[config.mk]
export PLATFORM = asap7
export DESIGN_NAME = uart_tx_frame
export DESIGN_NICKNAME = d
export VERILOG_FILES = /design/src/rtl/uart_tx_pkg.sv /design/src/rtl/uart_tx_parity.sv /design/src/rtl/uart_tx_frame.sv
export SDC_FILE = /design/constraint.sdc
export NUM_CORES = 1
export LEC_CHECK = 0
export BUFFER_PORTS_ARGS = -buffer_cell BUFx2_ASAP7_75t_R
export CORE_UTILIZATION = 40
export CORNER = WC
export CTS_BUF_LIST = BUFx8_ASAP7_75t_R
export DETAILED_ROUTE_END_ITERATION = 16
export PLACE_DENSITY_LB_ADDON = 0.25
export SLEW_MARGIN = 40
export SYNTH_ARGS = -nofsm -noshare
export SYNTH_HDL_FRONTEND = slang
export SYNTH_HIERARCHICAL = 1
export SYNTH_MINIMUM_KEEP_SIZE = 0
export SYNTH_SLANG_ARGS = --single-unit
[constraint.sdc]
# times in ps, capacitances in fF
create_clock -name CLK_TX -period 537 [get_ports CLK_TX]
set_input_delay 26.85 -clock CLK_TX [delete_from_list [all_inputs] [get_ports CLK_TX]]
set_output_delay 26.85 -clock CLK_TX [all_outputs]
set_load 0.5 [all_outputs]
[src/rtl/uart_tx_pkg.sv]
// ============================================================================
// Module   : uart_tx_pkg
// Brief    : Shared types and constants for the UART transmit frame path.
// Revision : 1.0 - initial release
// ============================================================================
`default_nettype none

package uart_tx_pkg;

    typedef enum logic [2:0] {
        IDLE   = 3'd0,
        START  = 3'd1,
        DATA   = 3'd2,
        PARITY = 3'd3,
        STOP   = 3'd4
    } tx_state_e;

    localparam int   MIN_PRESCALE = 4;
    localparam logic PAR_EVEN     = 1'b0;
    localparam logic PAR_ODD      = 1'b1;

endpackage : uart_tx_pkg

`default_nettype wire

[src/rtl/uart_tx_parity.sv]
// ============================================================================
// Module   : uart_tx_parity
// Brief    : Combinational even/odd parity generator for one payload word.
// Revision : 1.0 - initial release
// ============================================================================
`default_nettype none

module uart_tx_parity
    import uart_tx_pkg::*;
#(
    parameter int DATA_WIDTH = 8
) (
    input  logic [DATA_WIDTH-1:0] data_i,
    input  logic                  par_typ_i,
    output logic                  par_o
);

    always_comb begin
        par_o = ^data_i;
        case (par_typ_i)
            PAR_EVEN: par_o = ^data_i;
            PAR_ODD:  par_o = ~(^data_i);
            default:  par_o = ^data_i;
        endcase
    end

endmodule : uart_tx_parity

`default_nettype wire

[src/rtl/uart_tx_frame.sv]
// ============================================================================
// Module   : uart_tx_frame
// Brief    : UART transmitter: start, LSB-first data, optional parity, stop.
//            Define UART_TX_TWO_STOP_EN for two stop bits.
// Revision : 1.0 - initial release
// ============================================================================
`default_nettype none

module uart_tx_frame
    import uart_tx_pkg::*;
#(
    parameter int DATA_WIDTH     = 8,
    parameter int PRESCALE_WIDTH = 6
) (
    input  logic                      CLK_TX,
    input  logic                      RST_TX,
    input  logic [DATA_WIDTH-1:0]     P_DATA,
    input  logic                      DATA_VALID,
    input  logic                      PAR_EN,
    input  logic                      PAR_TYP,
    input  logic [PRESCALE_WIDTH-1:0] prescale,
    output logic                      TX_OUT,
    output logic                      busy
);

    localparam int BCW = (DATA_WIDTH > 1) ? $clog2(DATA_WIDTH) : 1;

    tx_state_e                 state_q, state_d;
    logic [PRESCALE_WIDTH-1:0] edge_cnt_q, edge_cnt_d;
    logic [BCW-1:0]            bit_cnt_q, bit_cnt_d;
    logic [DATA_WIDTH-1:0]     data_s_q, data_s_d;
    logic                      par_en_s_q, par_en_s_d;
    logic                      par_typ_s_q, par_typ_s_d;
    logic                      par_bit_q, par_bit_d;
    logic [PRESCALE_WIDTH-1:0] prescale_s_q, prescale_s_d;
    logic                      tx_q, tx_d;
    logic                      busy_q, busy_d;

    logic                      w_par;
    logic [PRESCALE_WIDTH-1:0] w_prescale_eff;
    logic                      w_bit_end;
    logic [BCW-1:0]            w_bit_nxt;

    uart_tx_parity #(
        .DATA_WIDTH (DATA_WIDTH)
    ) u_parity (
        .data_i    (P_DATA),
        .par_typ_i (PAR_TYP),
        .par_o     (w_par)
    );

    // Very short bit periods are stretched so the receiver can still sample mid-bit.
    assign w_prescale_eff = (prescale < PRESCALE_WIDTH'(MIN_PRESCALE)) ?
                            PRESCALE_WIDTH'(MIN_PRESCALE) : prescale;
    assign w_bit_end      = (edge_cnt_q == (prescale_s_q - PRESCALE_WIDTH'(1)));
    assign w_bit_nxt      = bit_cnt_q + BCW'(1);

    always_comb begin
        state_d      = state_q;
        edge_cnt_d   = edge_cnt_q;
        bit_cnt_d    = bit_cnt_q;
        data_s_d     = data_s_q;
        par_en_s_d   = par_en_s_q;
        par_typ_s_d  = par_typ_s_q;
        par_bit_d    = par_bit_q;
        prescale_s_d = prescale_s_q;
        tx_d         = tx_q;
        busy_d       = busy_q;

        if (state_q != IDLE) begin
            edge_cnt_d = w_bit_end ? '0 : edge_cnt_q + PRESCALE_WIDTH'(1);
        end

        case (state_q)
            IDLE: begin
                tx_d   = 1'b1;
                busy_d = 1'b0;
                if (DATA_VALID) begin
                    data_s_d     = P_DATA;
                    par_en_s_d   = PAR_EN;
                    par_typ_s_d  = PAR_TYP;
                    par_bit_d    = w_par;
                    prescale_s_d = w_prescale_eff;
                    state_d      = START;
                    tx_d         = 1'b0;
                    busy_d       = 1'b1;
                    edge_cnt_d   = '0;
                    bit_cnt_d    = '0;
                end
            end
            START: begin
                if (w_bit_end) begin
                    state_d   = DATA;
                    bit_cnt_d = '0;
                    tx_d      = data_s_q[0];
                end
            end
            DATA: begin
                if (w_bit_end) begin
                    if (bit_cnt_q == BCW'(DATA_WIDTH - 1)) begin
                        bit_cnt_d = '0;
                        if (par_en_s_q) begin
                            state_d = PARITY;
                            tx_d    = par_bit_q;
                        end else begin
                            state_d = STOP;
                            tx_d    = 1'b1;
                        end
                    end else begin
                        bit_cnt_d = w_bit_nxt;
                        tx_d      = data_s_q[w_bit_nxt];
                    end
                end
            end
            PARITY: begin
                if (w_bit_end) begin
                    state_d   = STOP;
                    bit_cnt_d = '0;
                    tx_d      = 1'b1;
                end
            end
            STOP: begin
                tx_d = 1'b1;
                if (w_bit_end) begin
`ifdef UART_TX_TWO_STOP_EN
                    if (bit_cnt_q == '0) begin
                        bit_cnt_d = BCW'(1);
                    end else begin
                        state_d = IDLE;
                        busy_d  = 1'b0;
                    end
`else
                    state_d = IDLE;
                    busy_d  = 1'b0;
`endif
                end
            end
            default: begin
                state_d = IDLE;
                tx_d    = 1'b1;
                busy_d  = 1'b0;
            end
        endcase
    end

    always_ff @(posedge CLK_TX or negedge RST_TX) begin
        if (!RST_TX) begin
            state_q      <= IDLE;
            edge_cnt_q   <= '0;
            bit_cnt_q    <= '0;
            data_s_q     <= '0;
            par_en_s_q   <= 1'b0;
            par_typ_s_q  <= 1'b0;
            par_bit_q    <= 1'b0;
            prescale_s_q <= '0;
            tx_q         <= 1'b1;
            busy_q       <= 1'b0;
        end else begin
            state_q      <= state_d;
            edge_cnt_q   <= edge_cnt_d;
            bit_cnt_q    <= bit_cnt_d;
            data_s_q     <= data_s_d;
            par_en_s_q   <= par_en_s_d;
            par_typ_s_q  <= par_typ_s_d;
            par_bit_q    <= par_bit_d;
            prescale_s_q <= prescale_s_d;
            tx_q         <= tx_d;
            busy_q       <= busy_d;
        end
    end

    assign TX_OUT = tx_q;
    assign busy   = busy_q;

endmodule : uart_tx_frame

`default_nettype wire

==> results of run 1 <==
area by class of cell:
cell class	instances	share of cell area
inverter	19	0.0248
tie	30	0.0391
clock buffer	5	0.0261
timing repair buffer	35	0.0770
clock inverter	3	0.00739
multi-input combinational	136	0.434
tap	60	0.0522
sequential	30	0.339
through the flow:
step	hold slack (ps)	utilization	std cells
detailed placement	54.7	0.475	301
floorplan	-16.0	-	226
CTS	2.13	0.501	318
global route	4.75	0.501	318
finish	1.25	0.501	318
global placement	66.6	0.474	301
cell usage in the layout, fill, tap and decap left out:
master	count
NOR3x1	1
BUFx8	5
OA33x2	1
INVx3	1
AO211x2	1
AO21x1	23
OR3x1	8
INVx1	19
NOR2x1	17
XNOR2x2	9
TIEHIx1	30
AND4x1	4
DFFASRHQNx1	30
BUFx2	33
OAI21x1	4
OR4x1	5
NAND3x1	1
OR5x1	2
INVx4	2
BUFx3	2
OA31x2	1
AO22x1	1
OA211x2	8
AO21x2	1
AO32x1	2
AND3x1	12
XOR2x2	6
OR2x2	3
NAND2x1	8
XNOR2x1	4
AOI21x1	3
AND2x2	11
sequential cells by signal, summed over array words and instances, names as in the netlist:
register and cells:
data_s_q 8, edge_cnt_q 6, prescale_s_q 6, bit_cnt_q 3, state_q 3, TX_OUT 1
busy 1, par_bit_q 1, par_en_s_q 1
power by group through the flow:
stage	Sequential (mW)	Combinational [mW]	Clock, mW
after detailed placement	0.109	0.155	0
after CTS	0.109	0.157	0.0479
after floorplan	0.106	0.142	0
final	0.108	0.157	0.0473
after global routing	0.111	0.165	0.0499
after global placement	0.110	0.155	0
cells by family after synthesis:
family                 after synthesis  share of synthesized area
flip-flops                          30                      0.411
buffers and inverters               30                     0.0621
other                                1                    0.00158
AND/OR/NAND/NOR                     72                      0.239
AO/OA/AOI/OAI                       45                      0.174
XOR/XNOR                            19                      0.112
worst max path at each step:
stage / depth (start not counted) / endpoint / slack [ps]
5_1_grt: 7 / bit_cnt_q[1] / 16
6_report: 6 / bit_cnt_q[1] / 28
2_1_floorplan: 7 / bit_cnt_q[1] / 35
3_3_place_gp: 7 / bit_cnt_q[1] / 35
3_5_place_dp: 6 / bit_cnt_q[1] / 31
4_1_cts: 6 / bit_cnt_q[1] / 30
worst max-delay path, delay by kind of cell (launching register included):
family | cells | cell delay (ps)
DFF | 1 | 108
AOI/OAI and AO/OA | 3 | 154
xor gates and xnor gates | 1 | 56
and+or+nand+nor | 2 | 157
per-layer routing:
layer | global-route usage | wire length [µm] | share of wire | vias up
M7 | 0 | 0 | 0 | -
M6 | 0 | 0 | 0 | 0
M5 | 0.0171 | 11 | 0.023 | 0
M4 | 0.0266 | 41 | 0.087 | 8
M3 | 0.104 | 214 | 0.45 | 89
M2 | 0.136 | 204 | 0.43 | 1046
M1 | - | - | - | 752
==> metrics.yaml, run 1 <==
hold_class: "input pin to async pin"
power_frac_seq: 0.347
finalHoldViolCount: 0
cp-end-kind: "flop"
drive_gt1_frac: 0.326
num_antenna_cells: 0
vias_per_cell: 5.96
clockBufferDepth: 2
place_ws_ps: 31.3
drv_slew: 0
relSlewSlack: 0.490
finClkSkew_ps: 3.55
place_area_um2: 31.8
dp_hpwl_um: 347
cts_max_level: 2
power_density_nw_per_um2: 9320
finalSetupViolations: 0
seq_area_frac_synth: 0.411
yosysTopAreaCellShare: 0.411
grt_overflow: 0
area_growth_pct: 21.1
cap_violations: 0
finalWorstSetupSlack_ps: 27.9
ant_nets: 0
cp_slowest_stage_delay_ps: 108
die_height_um: 10.3
start_util: 0.414
drt-total-wl_um: 471
worstSetupPathType: "flop to flop"
p_int_uw: 201
combPwrFrac: 0.502
cts_tree: "built"
postCtsSetupRepairBufs: 0
root_buffer: "BUFx8"
synth-main-ff-cell: "DFFASRHQNx1"
fin_setup_tns_ps: 0
status: "completed"
syn_area_um2: 27.7
rr_startpoint: "edge_cnt_q[2]"
ys_types: 30
p_total_uw: 313
leakage_nw: 308
final_area_um2: 33.5
multi_input_area_um2: 14.6
drtIter0Drc: 22
dr.pass1.iters: 3
synthCells: 197
wl_per_cell_um: 1.48
synth_area_leaders: "DFFASRHQNx1 (41%), AO21x1 (7.3%), NOR2x1 (5.4%)"
setup.worst_path.start: "edge_cnt_q[2]"
clk_pin_slew_worst_paths_ps: 22
rr_endpoint: "bit_cnt_q[1]"
vias: 1895
core-area_um2: 66.9
die-area_um2: 107
drc_errors: 0
tightest_slew_ps: 163
cpMaxStageDelayCell: "DFFASRHQNx1"
rrSetupSlack_ps: 28
worst-r2r-cell-count: 6
rsz0062_at_grt: "no"
numCtsBuffers: 5
path_cells: "XOR2x2 > OR5x1 > OA211x2 > OR3x1 > OA33x2 > OAI21x1"
fmax_mhz: 1960
p_sw_frac: 0.357
crit_path_start_kind: "flop"
avgSynthCellArea_um2: 0.141
cts.sinks: 30
pwr-share-clk: 0.151
rows: 30
ir_worst_vdd_uv: 1790
synth-async-reset-ratio: 1.00
grt_max_degree: 31
yosysWarningCount: 33
grt_pass1_vias: 1817
cts_resized: 0
die_w_um: 10.3
fillerInstances: 367
cp.arrival_ps: 542
gp_congestion: 0.534
hold_buffers: 9
seqCellArea_um2: 11.4
min_period_over_period: 0.948
final_nets: 276
ys_ff_latch: 30
synth_commonest_cells: "DFFASRHQNx1 (30), AO21x1 (23), INVx1 (19)"
clock_latency_ps: 67
required_ps: 570
yosys.area.top_type: "DFFASRHQNx1"
synth.most_common_cell: "DFFASRHQNx1"
gr-usage-all-layers: 0.0579
fin_crit_ps: 509
io_buffers: 20
pin_count: 21
switchingPower_uw: 112
grt_first_pass_wirelength_um: 818
worstPathMaxFanout: 11
(Power assumes the default switching activity.)
==> run 2: changes to the inputs <==
ABC_AREA = 1   (was not set)
==> run 2 against run 1 <==
Cell area increased by 13%. Maximum frequency increased by 4.8%. Hold slack got worse by 0.81 ps. Routed wire length increased by 8.9%. Die area increased by 13%. First-iteration DRC count decreased by 50%. Area after synthesis increased by 16%. Core utilization decreased by 0.89 points. Non-clock buffer count decreased by 4. Synthesized cell count increased by 22%. Flip-flop and latch count unchanged. Sequential share of layout area decreased by 3.9 points. Largest cell class unchanged. Highest routed layer unchanged.
==> metrics.yaml, run 2 <==
vias: 2090  # was 1895
top_register: "data_s_q"  # unchanged
postCtsSetupRepairBufs: 0  # unchanged
path_cells: "NAND2x2 > NOR2x2 > OAI21x1 > INVx2 > NAND2x2 > NAND2x2 > NAND2x2 > OAI21x1 > AND2x4 > NOR2x2"  # was XOR2x2 > OR5x1 > OA211x2 > OR3x1 > OA33x2 > OAI21x1
ant_nets: 0  # unchanged
final_cell_mix: "INVx1 (32), DFFASRHQNx1 (30), TIEHIx1 (30), BUFx2 (29), NOR2x1 (26)"  # was BUFx2 (33), DFFASRHQNx1 (30), TIEHIx1 (30), AO21x1 (23), INVx1 (19)
root_buffer: "BUFx8"  # unchanged
min_period_over_period: 0.904  # was 0.948
synth-main-ff-cell: "DFFASRHQNx1"  # unchanged
cts.sinks: 30  # unchanged
wl_per_cell_um: 1.40  # was 1.48 µm
finClkSkew_ps: 2.92  # was 3.55 ps
seq_area_frac_synth: 0.353  # was 0.411
fin_util: 0.492  # was 0.501
reg_top3: "data_s_q (8), edge_cnt_q (6), prescale_s_q (6)"  # unchanged
power_density_nw_per_um2: 3050  # was 9320 nW/µm²
cap_violations: 0  # unchanged
worstPathMaxFanout: 8  # was 11
clock_latency_ps: 67  # about the same
dp_hpwl_um: 402  # was 347 µm
synth_commonest_cells: "INVx1 (32), DFFASRHQNx1 (30), NOR2x1 (26)"  # was DFFASRHQNx1 (30), AO21x1 (23), INVx1 (19)
drc_errors: 0  # unchanged
num_antenna_cells: 0  # unchanged
drv_slew: 0  # unchanged
dr.pass1.iters: 3  # unchanged
yosys.area.top_type: "DFFASRHQNx1"  # unchanged
dp_cells: 351  # was 301
yosysTopAreaCellShare: 0.353  # was 0.411
die_w_um: 11.0  # was 10.3 µm
status: "completed"  # unchanged
die-area_um2: 120  # was 107 µm²
synth-async-reset-ratio: 1.00  # unchanged
fmax_mhz: 2060  # was 1960 MHz
synthCells: 241  # was 197
drive_gt1_frac: 0.257  # was 0.326
rsz0062_at_grt: "no"  # unchanged
fin_setup_tns_ps: 0  # unchanged
start_util: 0.418  # was 0.414
setup.worst_path.start: "prescale_s_q[1]"  # was edge_cnt_q[2]
grt_max_degree: 31  # unchanged
required_ps: 574  # was 570 ps
fin_crit_ps: 486  # was 509 ps
path_depth: 10  # was 6
tightest_slew_ps: 148  # was 163 ps
crit_path_start_kind: "flop"  # unchanged
crit_family: "simple AND/OR/NAND/NOR gates"  # unchanged
largest_reg_flops: 8  # unchanged
layout_commonest_cell: "INVx1"  # was BUFx2
syn_area_um2: 32.2  # was 27.7 µm²
vias_per_cell: 5.69  # was 5.96
final_area_um2: 37.9  # was 33.5 µm²
gp_congestion: 0.565  # was 0.534
grt_first_pass_wirelength_um: 882  # was 818 µm
path_common_cell: "NAND2x2"
cpMaxStageDelayCell: "DFFASRHQNx1"  # unchanged
finalHoldViolCount: 0  # unchanged
worstSetupPathType: "flop to flop"  # unchanged
final_cells: 367  # was 318
finalSetupViolations: 0  # unchanged
cp.arrival_ps: 522  # was 542 ps
clockBufferDepth: 2  # unchanged
die_height_um: 11.0  # was 10.3 µm
avgSynthCellArea_um2: 0.134  # was 0.141 µm²
grt_pass1_vias: 1988  # was 1817
worst-r2r-cell-count: 10  # was 6
gr-usage-all-layers: 0.0561  # was 0.0579
path_buf_inv: 1  # was 0
cts_tree: "built"  # unchanged
cts_max_level: 2  # unchanged
numCtsBuffers: 5  # unchanged
synth.most_common_cell: "INVx1"  # was DFFASRHQNx1
clk_pin_slew_worst_paths_ps: 22  # about the same
rr_startpoint: "prescale_s_q[1]"  # was edge_cnt_q[2]
core-area_um2: 77.0  # was 66.9 µm²
yosysWarningCount: 33  # unchanged
relSlewSlack: 0.537  # was 0.490
io_buffers: 20  # unchanged
ys_types: 30  # unchanged
drt-total-wl_um: 513  # was 471 µm
hold_slack_ps: 0.447  # was 1.25 ps
synth_area_leaders: "DFFASRHQNx1 (35%), NOR2x1 (7.1%), OAI21x1 (6.9%)"  # was DFFASRHQNx1 (41%), AO21x1 (7.3%), NOR2x1 (5.4%)
rows: 32  # was 30
ir_worst_vdd_uv: 1380  # was 1790 µV
cp_slowest_stage_delay_ps: 147  # was 108 ps
fillerInstances: 442  # was 367
grt_overflow: 0  # unchanged
hold_class: "input pin to async pin"  # unchanged
ys_ff_latch: 30  # unchanged
cp-end-kind: "flop"  # unchanged
leakage_nw: 351  # was 308 nW
final_nets: 321  # was 276
drtIter0Drc: 11  # was 22
area_growth_pct: 17.7  # was 21.1%
place_area_um2: 36.2  # was 31.8 µm²
pin_count: 21  # unchanged
[run 2: cell count changes in the layout (fill, tap and decap cells not counted), sizes merged, moves of 7 or more]
| cell | previous run | this run |
|---|---|---|
| XNOR2 | 13 | 2 |
| OA211 | 8 | 1 |
| NAND2 | 8 | 30 |
| INV | 22 | 38 |
| NOR2 | 17 | 30 |
| OAI21 | 4 | 19 |
[run 2: path summary, 6_finish.rpt]
kind                                   end  slack, ps
max                           bit_cnt_q[1]         51
max in group asynchronous           TX_OUT        463
max reg2reg                   bit_cnt_q[1]         51
min in group CLK_TX        prescale_s_q[1]         10
min                            data_s_q[2]        0.4
min reg2reg                           busy         98
[run 2: per-stage QoR]
step                      worst slack, ps  power, mW
final                                51.5      0.116
after global placement               56.3     0.0701
after floorplan                       104     0.0655
after CTS                            50.3      0.117
after global routing                 31.8      0.120
after detailed placement             49.0     0.0703
[run 2: power breakdown]
group / leakage, nW / internal, mW / switching, mW / total, mW
logic: 266 / 0.0126 / 0.0161 / 0.0290
registers: 66.5 / 0.0386 / 0.00241 / 0.0411
clock network: 19.0 / 0.0260 / 0.0194 / 0.0455
total: 351 / 0.0773 / 0.0379 / 0.116
[run 2: cell type report]
class / instances / area [µm²] / area share
Timing Repair Buffer: 31 / 2.29 / 0.0604
Sequential cell: 30 / 11.4 / 0.300
Tie cell: 30 / 1.31 / 0.0346
Clock inverter: 3 / 0.190 / 0.00500
Multi-Input combinational cell: 169 / 18.4 / 0.486
Inverter: 35 / 1.57 / 0.0416
Clock buffer: 5 / 0.875 / 0.0231
Tap cell: 64 / 1.87 / 0.0492
[run 2: logic make-up (layout without fill, tap and decap cells)]
| family | after synthesis | count (layout) | share of synthesized area |
|---|---|---|---|
| AOI/OAI and AO/OA | 57 | 57 | 0.187 |
| xor gates and xnor gates | 10 | 10 | 0.0521 |
| buffers and inverters | 41 | 74 | 0.0734 |
| DFF | 30 | 30 | 0.353 |
| other | 1 | 30 | 0.00136 |
| and+or+nand+nor | 102 | 102 | 0.333 |
[run 2: timing repair]
action | in CTS | in global routing
resized for setup | 0 | 0
hold buffers | 8 | 0
endpoints found under the hold margin | 36 | 0
[run 2: routing by layer]
| metal | vias up | track usage | wire, µm |
|---|---|---|---|
| M6 | 0 | 0 | 0 |
| M5 | 0 | 0.0223 | 19 |
| M7 | - | 0 | 0 |
| M2 | 1156 | 0.136 | 230 |
| M4 | 15 | 0.0155 | 28 |
| M3 | 64 | 0.102 | 236 |
| M1 | 855 | - | - |
==> run 3: changes to the inputs <==
SYNTH_HIERARCHICAL = not set   (was 1)
SYNTH_MINIMUM_KEEP_SIZE = not set   (was 0)
==> run 3 against run 2 <==
Clock skew grew 0.36 ps. Maximum frequency grew 0.78%. Critical path depth grew 1. Via count shrank 3.3%. Sequential power grew to 2.6 times the previous value. Sequential share of layout area grew 0.65 points. Worst setup slack gained 3.8 ps. Flip-flop and latch count is the same. Routed wire length grew 0.19%. First-iteration DRC count grew 100%.
==> metrics.yaml, run 3 <==
status: "completed"  # unchanged
pwr-share-clk: 0.157  # was 0.394
grt_pass1_vias: 1906  # was 1988
clock_latency_ps: 67  # about the same
top_register: "data_s_q"  # unchanged
die_w_um: 10.8  # was 11.0 µm
rows: 32  # unchanged
fin_util: 0.488  # was 0.492
rr_endpoint: "bit_cnt_q[0]"  # was bit_cnt_q[1]
switchingPower_uw: 158  # was 37.9 µW
vias: 2022  # was 2090
crit_path_start_kind: "flop"  # unchanged
synth.most_common_cell: "INVx1"  # unchanged
synthCells: 237  # was 241
cts.sinks: 30  # unchanged
cts_tree: "built"  # unchanged
clockBufferDepth: 2  # unchanged
root_buffer: "BUFx8"  # unchanged
cp_slowest_stage_delay_ps: 143  # was 147 ps
finalHoldViolCount: 0  # unchanged
drv_slew: 0  # unchanged
finalWorstSetupSlack_ps: 55.2  # was 51.5 ps
synth_commonest_cells: "INVx1 (37), DFFASRHQNx1 (30), AND3x1 (24)"  # was INVx1 (32), DFFASRHQNx1 (30), NOR2x1 (26)
worstPathMaxFanout: 7  # was 8
place_area_um2: 35.3  # was 36.2 µm²
worstSetupPathType: "flop to flop"  # unchanged
grt_first_pass_wirelength_um: 862  # was 882 µm
layout_commonest_cell: "INVx1"  # unchanged
fin_crit_ps: 482  # was 486 ps
ys_types: 27  # was 30
largest_reg_flops: 8  # unchanged
die_height_um: 10.8  # was 11.0 µm
leakage_nw: 341  # was 351 nW
yosys.area.top_type: "DFFASRHQNx1"  # unchanged
area_growth_pct: 18.5  # was 17.7%
start_util: 0.412  # was 0.418
cp.arrival_ps: 518  # was 522 ps
tightest_slew_ps: 145  # was 148 ps
required_ps: 574  # about the same
numCtsBuffers: 5  # unchanged
synth_area_leaders: "DFFASRHQNx1 (36%), AND3x1 (6.7%), XOR2x2 (6.7%)"  # was DFFASRHQNx1 (35%), NOR2x1 (7.1%), OAI21x1 (6.9%)
dp_cells: 344  # was 351
drtIter0Drc: 22  # was 11
seq_area_frac_synth: 0.363  # was 0.353
rr_startpoint: "prescale_s_q[1]"  # unchanged
cp-end-kind: "flop"  # unchanged
power_density_nw_per_um2: 9980  # was 3050 nW/µm²
fmax_mhz: 2080  # was 2060 MHz
min_period_over_period: 0.897  # was 0.904
synth-async-reset-ratio: 1.00  # unchanged
core-area_um2: 76.0  # was 77.0 µm²
worst-r2r-cell-count: 11  # was 10
multi_input_area_um2: 17.3  # was 18.4 µm²
final_cells: 357  # was 367
setup.worst_path.start: "prescale_s_q[1]"  # unchanged
cap_violations: 0  # unchanged
seqCellArea_um2: 11.4  # unchanged
hold_class: "input pin to async pin"  # unchanged
ys_ff_latch: 30  # unchanged
place_ws_ps: 53.2  # was 49.0 ps
num_antenna_cells: 0  # unchanged
fin_setup_tns_ps: 0  # unchanged
vias_per_cell: 5.66  # was 5.69
grt_max_degree: 31  # unchanged
path_cells: "NAND2x2 > NOR2x2 > AOI21x1 > NAND2x1 > OAI21x1 > INVx2 > NOR2x2 > NAND2x2 > NAND2x2 > NAND2x1 > NAND2x2"  # was NAND2x2 > NOR2x2 > OAI21x1 > INVx2 > NAND2x2 > NAND2x2 > NAND2x2 > OAI21x1 > AND2x4 > NOR2x2
finClkSkew_ps: 3.28  # was 2.92 ps
yosysTopAreaCellShare: 0.363  # was 0.353
ir_worst_vdd_uv: 2270  # was 1380 µV
reg_top3: "data_s_q (8), edge_cnt_q (6), prescale_s_q (6)"  # unchanged
p_total_uw: 370  # was 116 µW
relSlewSlack: 0.546  # was 0.537
io_buffers: 20  # unchanged
path_common_cell: "NAND2x2"  # unchanged
postCtsSetupRepairBufs: 0  # unchanged
p_int_uw: 212  # was 77.3 µW
p_sw_frac: 0.427  # was 0.328
pin_count: 21  # unchanged
gr-usage-all-layers: 0.0563  # was 0.0561
cpMaxStageDelayCell: "DFFASRHQNx1"  # unchanged
syn_area_um2: 31.3  # was 32.2 µm²
final_cell_mix: "INVx1 (37), DFFASRHQNx1 (30), TIEHIx1 (30), BUFx2 (26), AND3x1 (24)"  # was INVx1 (32), DFFASRHQNx1 (30), TIEHIx1 (30), BUFx2 (29), NOR2x1 (26)
dp_hpwl_um: 399  # was 402 µm
drc_errors: 0  # unchanged
power_frac_seq: 0.288  # was 0.356
die-area_um2: 118  # was 120 µm²
yosysWarningCount: 1  # was 33
combPwrFrac: 0.555  # was 0.251
drive_gt1_frac: 0.266  # was 0.257
hold_slack_ps: 1.18  # was 0.447 ps
ant_nets: 0  # unchanged
wl_per_cell_um: 1.44  # was 1.40 µm
gp_congestion: 0.565  # about the same
rrSetupSlack_ps: 55  # was 51 ps
final_area_um2: 37.1  # was 37.9 µm²
avgSynthCellArea_um2: 0.132  # was 0.134 µm²
grt_overflow: 0  # unchanged
synth-main-ff-cell: "DFFASRHQNx1"  # unchanged
finalSetupViolations: 0  # unchanged
fillerInstances: 421  # was 442
drt-total-wl_um: 514  # was 513 µm
dr.pass1.iters: 3  # unchanged
final_nets: 311  # was 321
cts_max_level: 2  # unchanged
rsz0062_at_grt: "no"  # unchanged
clk_pin_slew_worst_paths_ps: 20  # was 22 ps
-- run 3: changes by cell type after synthesis, sizes merged, moves of 3 or more --
cell,previous run,this run
OAI21,19,13
XOR2,8,14
NOR2,30,25
NAND2,30,25
AND3,14,24
AND2,11,6
INV,35,39
BUF,6,9
-- run 3: timing repair --
action	CTS	global route
hold buffers	5	0
endpoints found under the hold margin	33	0
resized for setup	0	0
-- run 3: metal layers --
metal,GRT usage,up-vias,routed length [µm]
M1,-,824,-
M2,0.132,1117,233
M3,0.103,66,228
M4,0.0160,15,31
M5,0.0257,0,20
M6,0,0,0
M7,0,-,0
-- run 3: worst max-delay path, delay by kind of cell (launching register included) --
family                 cells  cell delay (ps)
and+or+nand+nor            8              226
DFF                        1              143
AOI/OAI and AO/OA          2               53
buffers and inverters      1               27
-- run 3: area by class of cell --
cell class,instances,area share
multi-input combinational,158,0.467
sequential,30,0.307
timing repair buffer,28,0.0566
tap,64,0.0503
inverter,39,0.0468
clock buffer,8,0.0377
tie,30,0.0354
-- run 3: cell families after synthesis --
logic type                Yosys count  synth area share
and+or+nand+nor                    94             0.311
other                               1           0.00140
AOI/OAI and AO/OA                  47             0.154
DFF                                30             0.363
buffers and inverters              48            0.0824
xor gates and xnor gates           17            0.0885
-- run 3: worst max path at each step --
stage / cells past startpoint / endpoint
6_report: 11 / bit_cnt_q[0]
5_1_grt: 11 / bit_cnt_q[1]
4_1_cts: 11 / bit_cnt_q[0]
3_5_place_dp: 11 / bit_cnt_q[0]
3_3_place_gp: 11 / bit_cnt_q[0]
2_1_floorplan: 11 / bit_cnt_q[0]
-- run 3: power groups by stage --
stage / logic [mW] / clock network [mW] / registers (mW)
finish: 0.206 / 0.0580 / 0.106
detailed placement: 0.206 / 0 / 0.108
CTS: 0.207 / 0.0587 / 0.107
global route: 0.217 / 0.0604 / 0.108
global placement: 0.205 / 0 / 0.108
floorplan: 0.197 / 0 / 0.0981
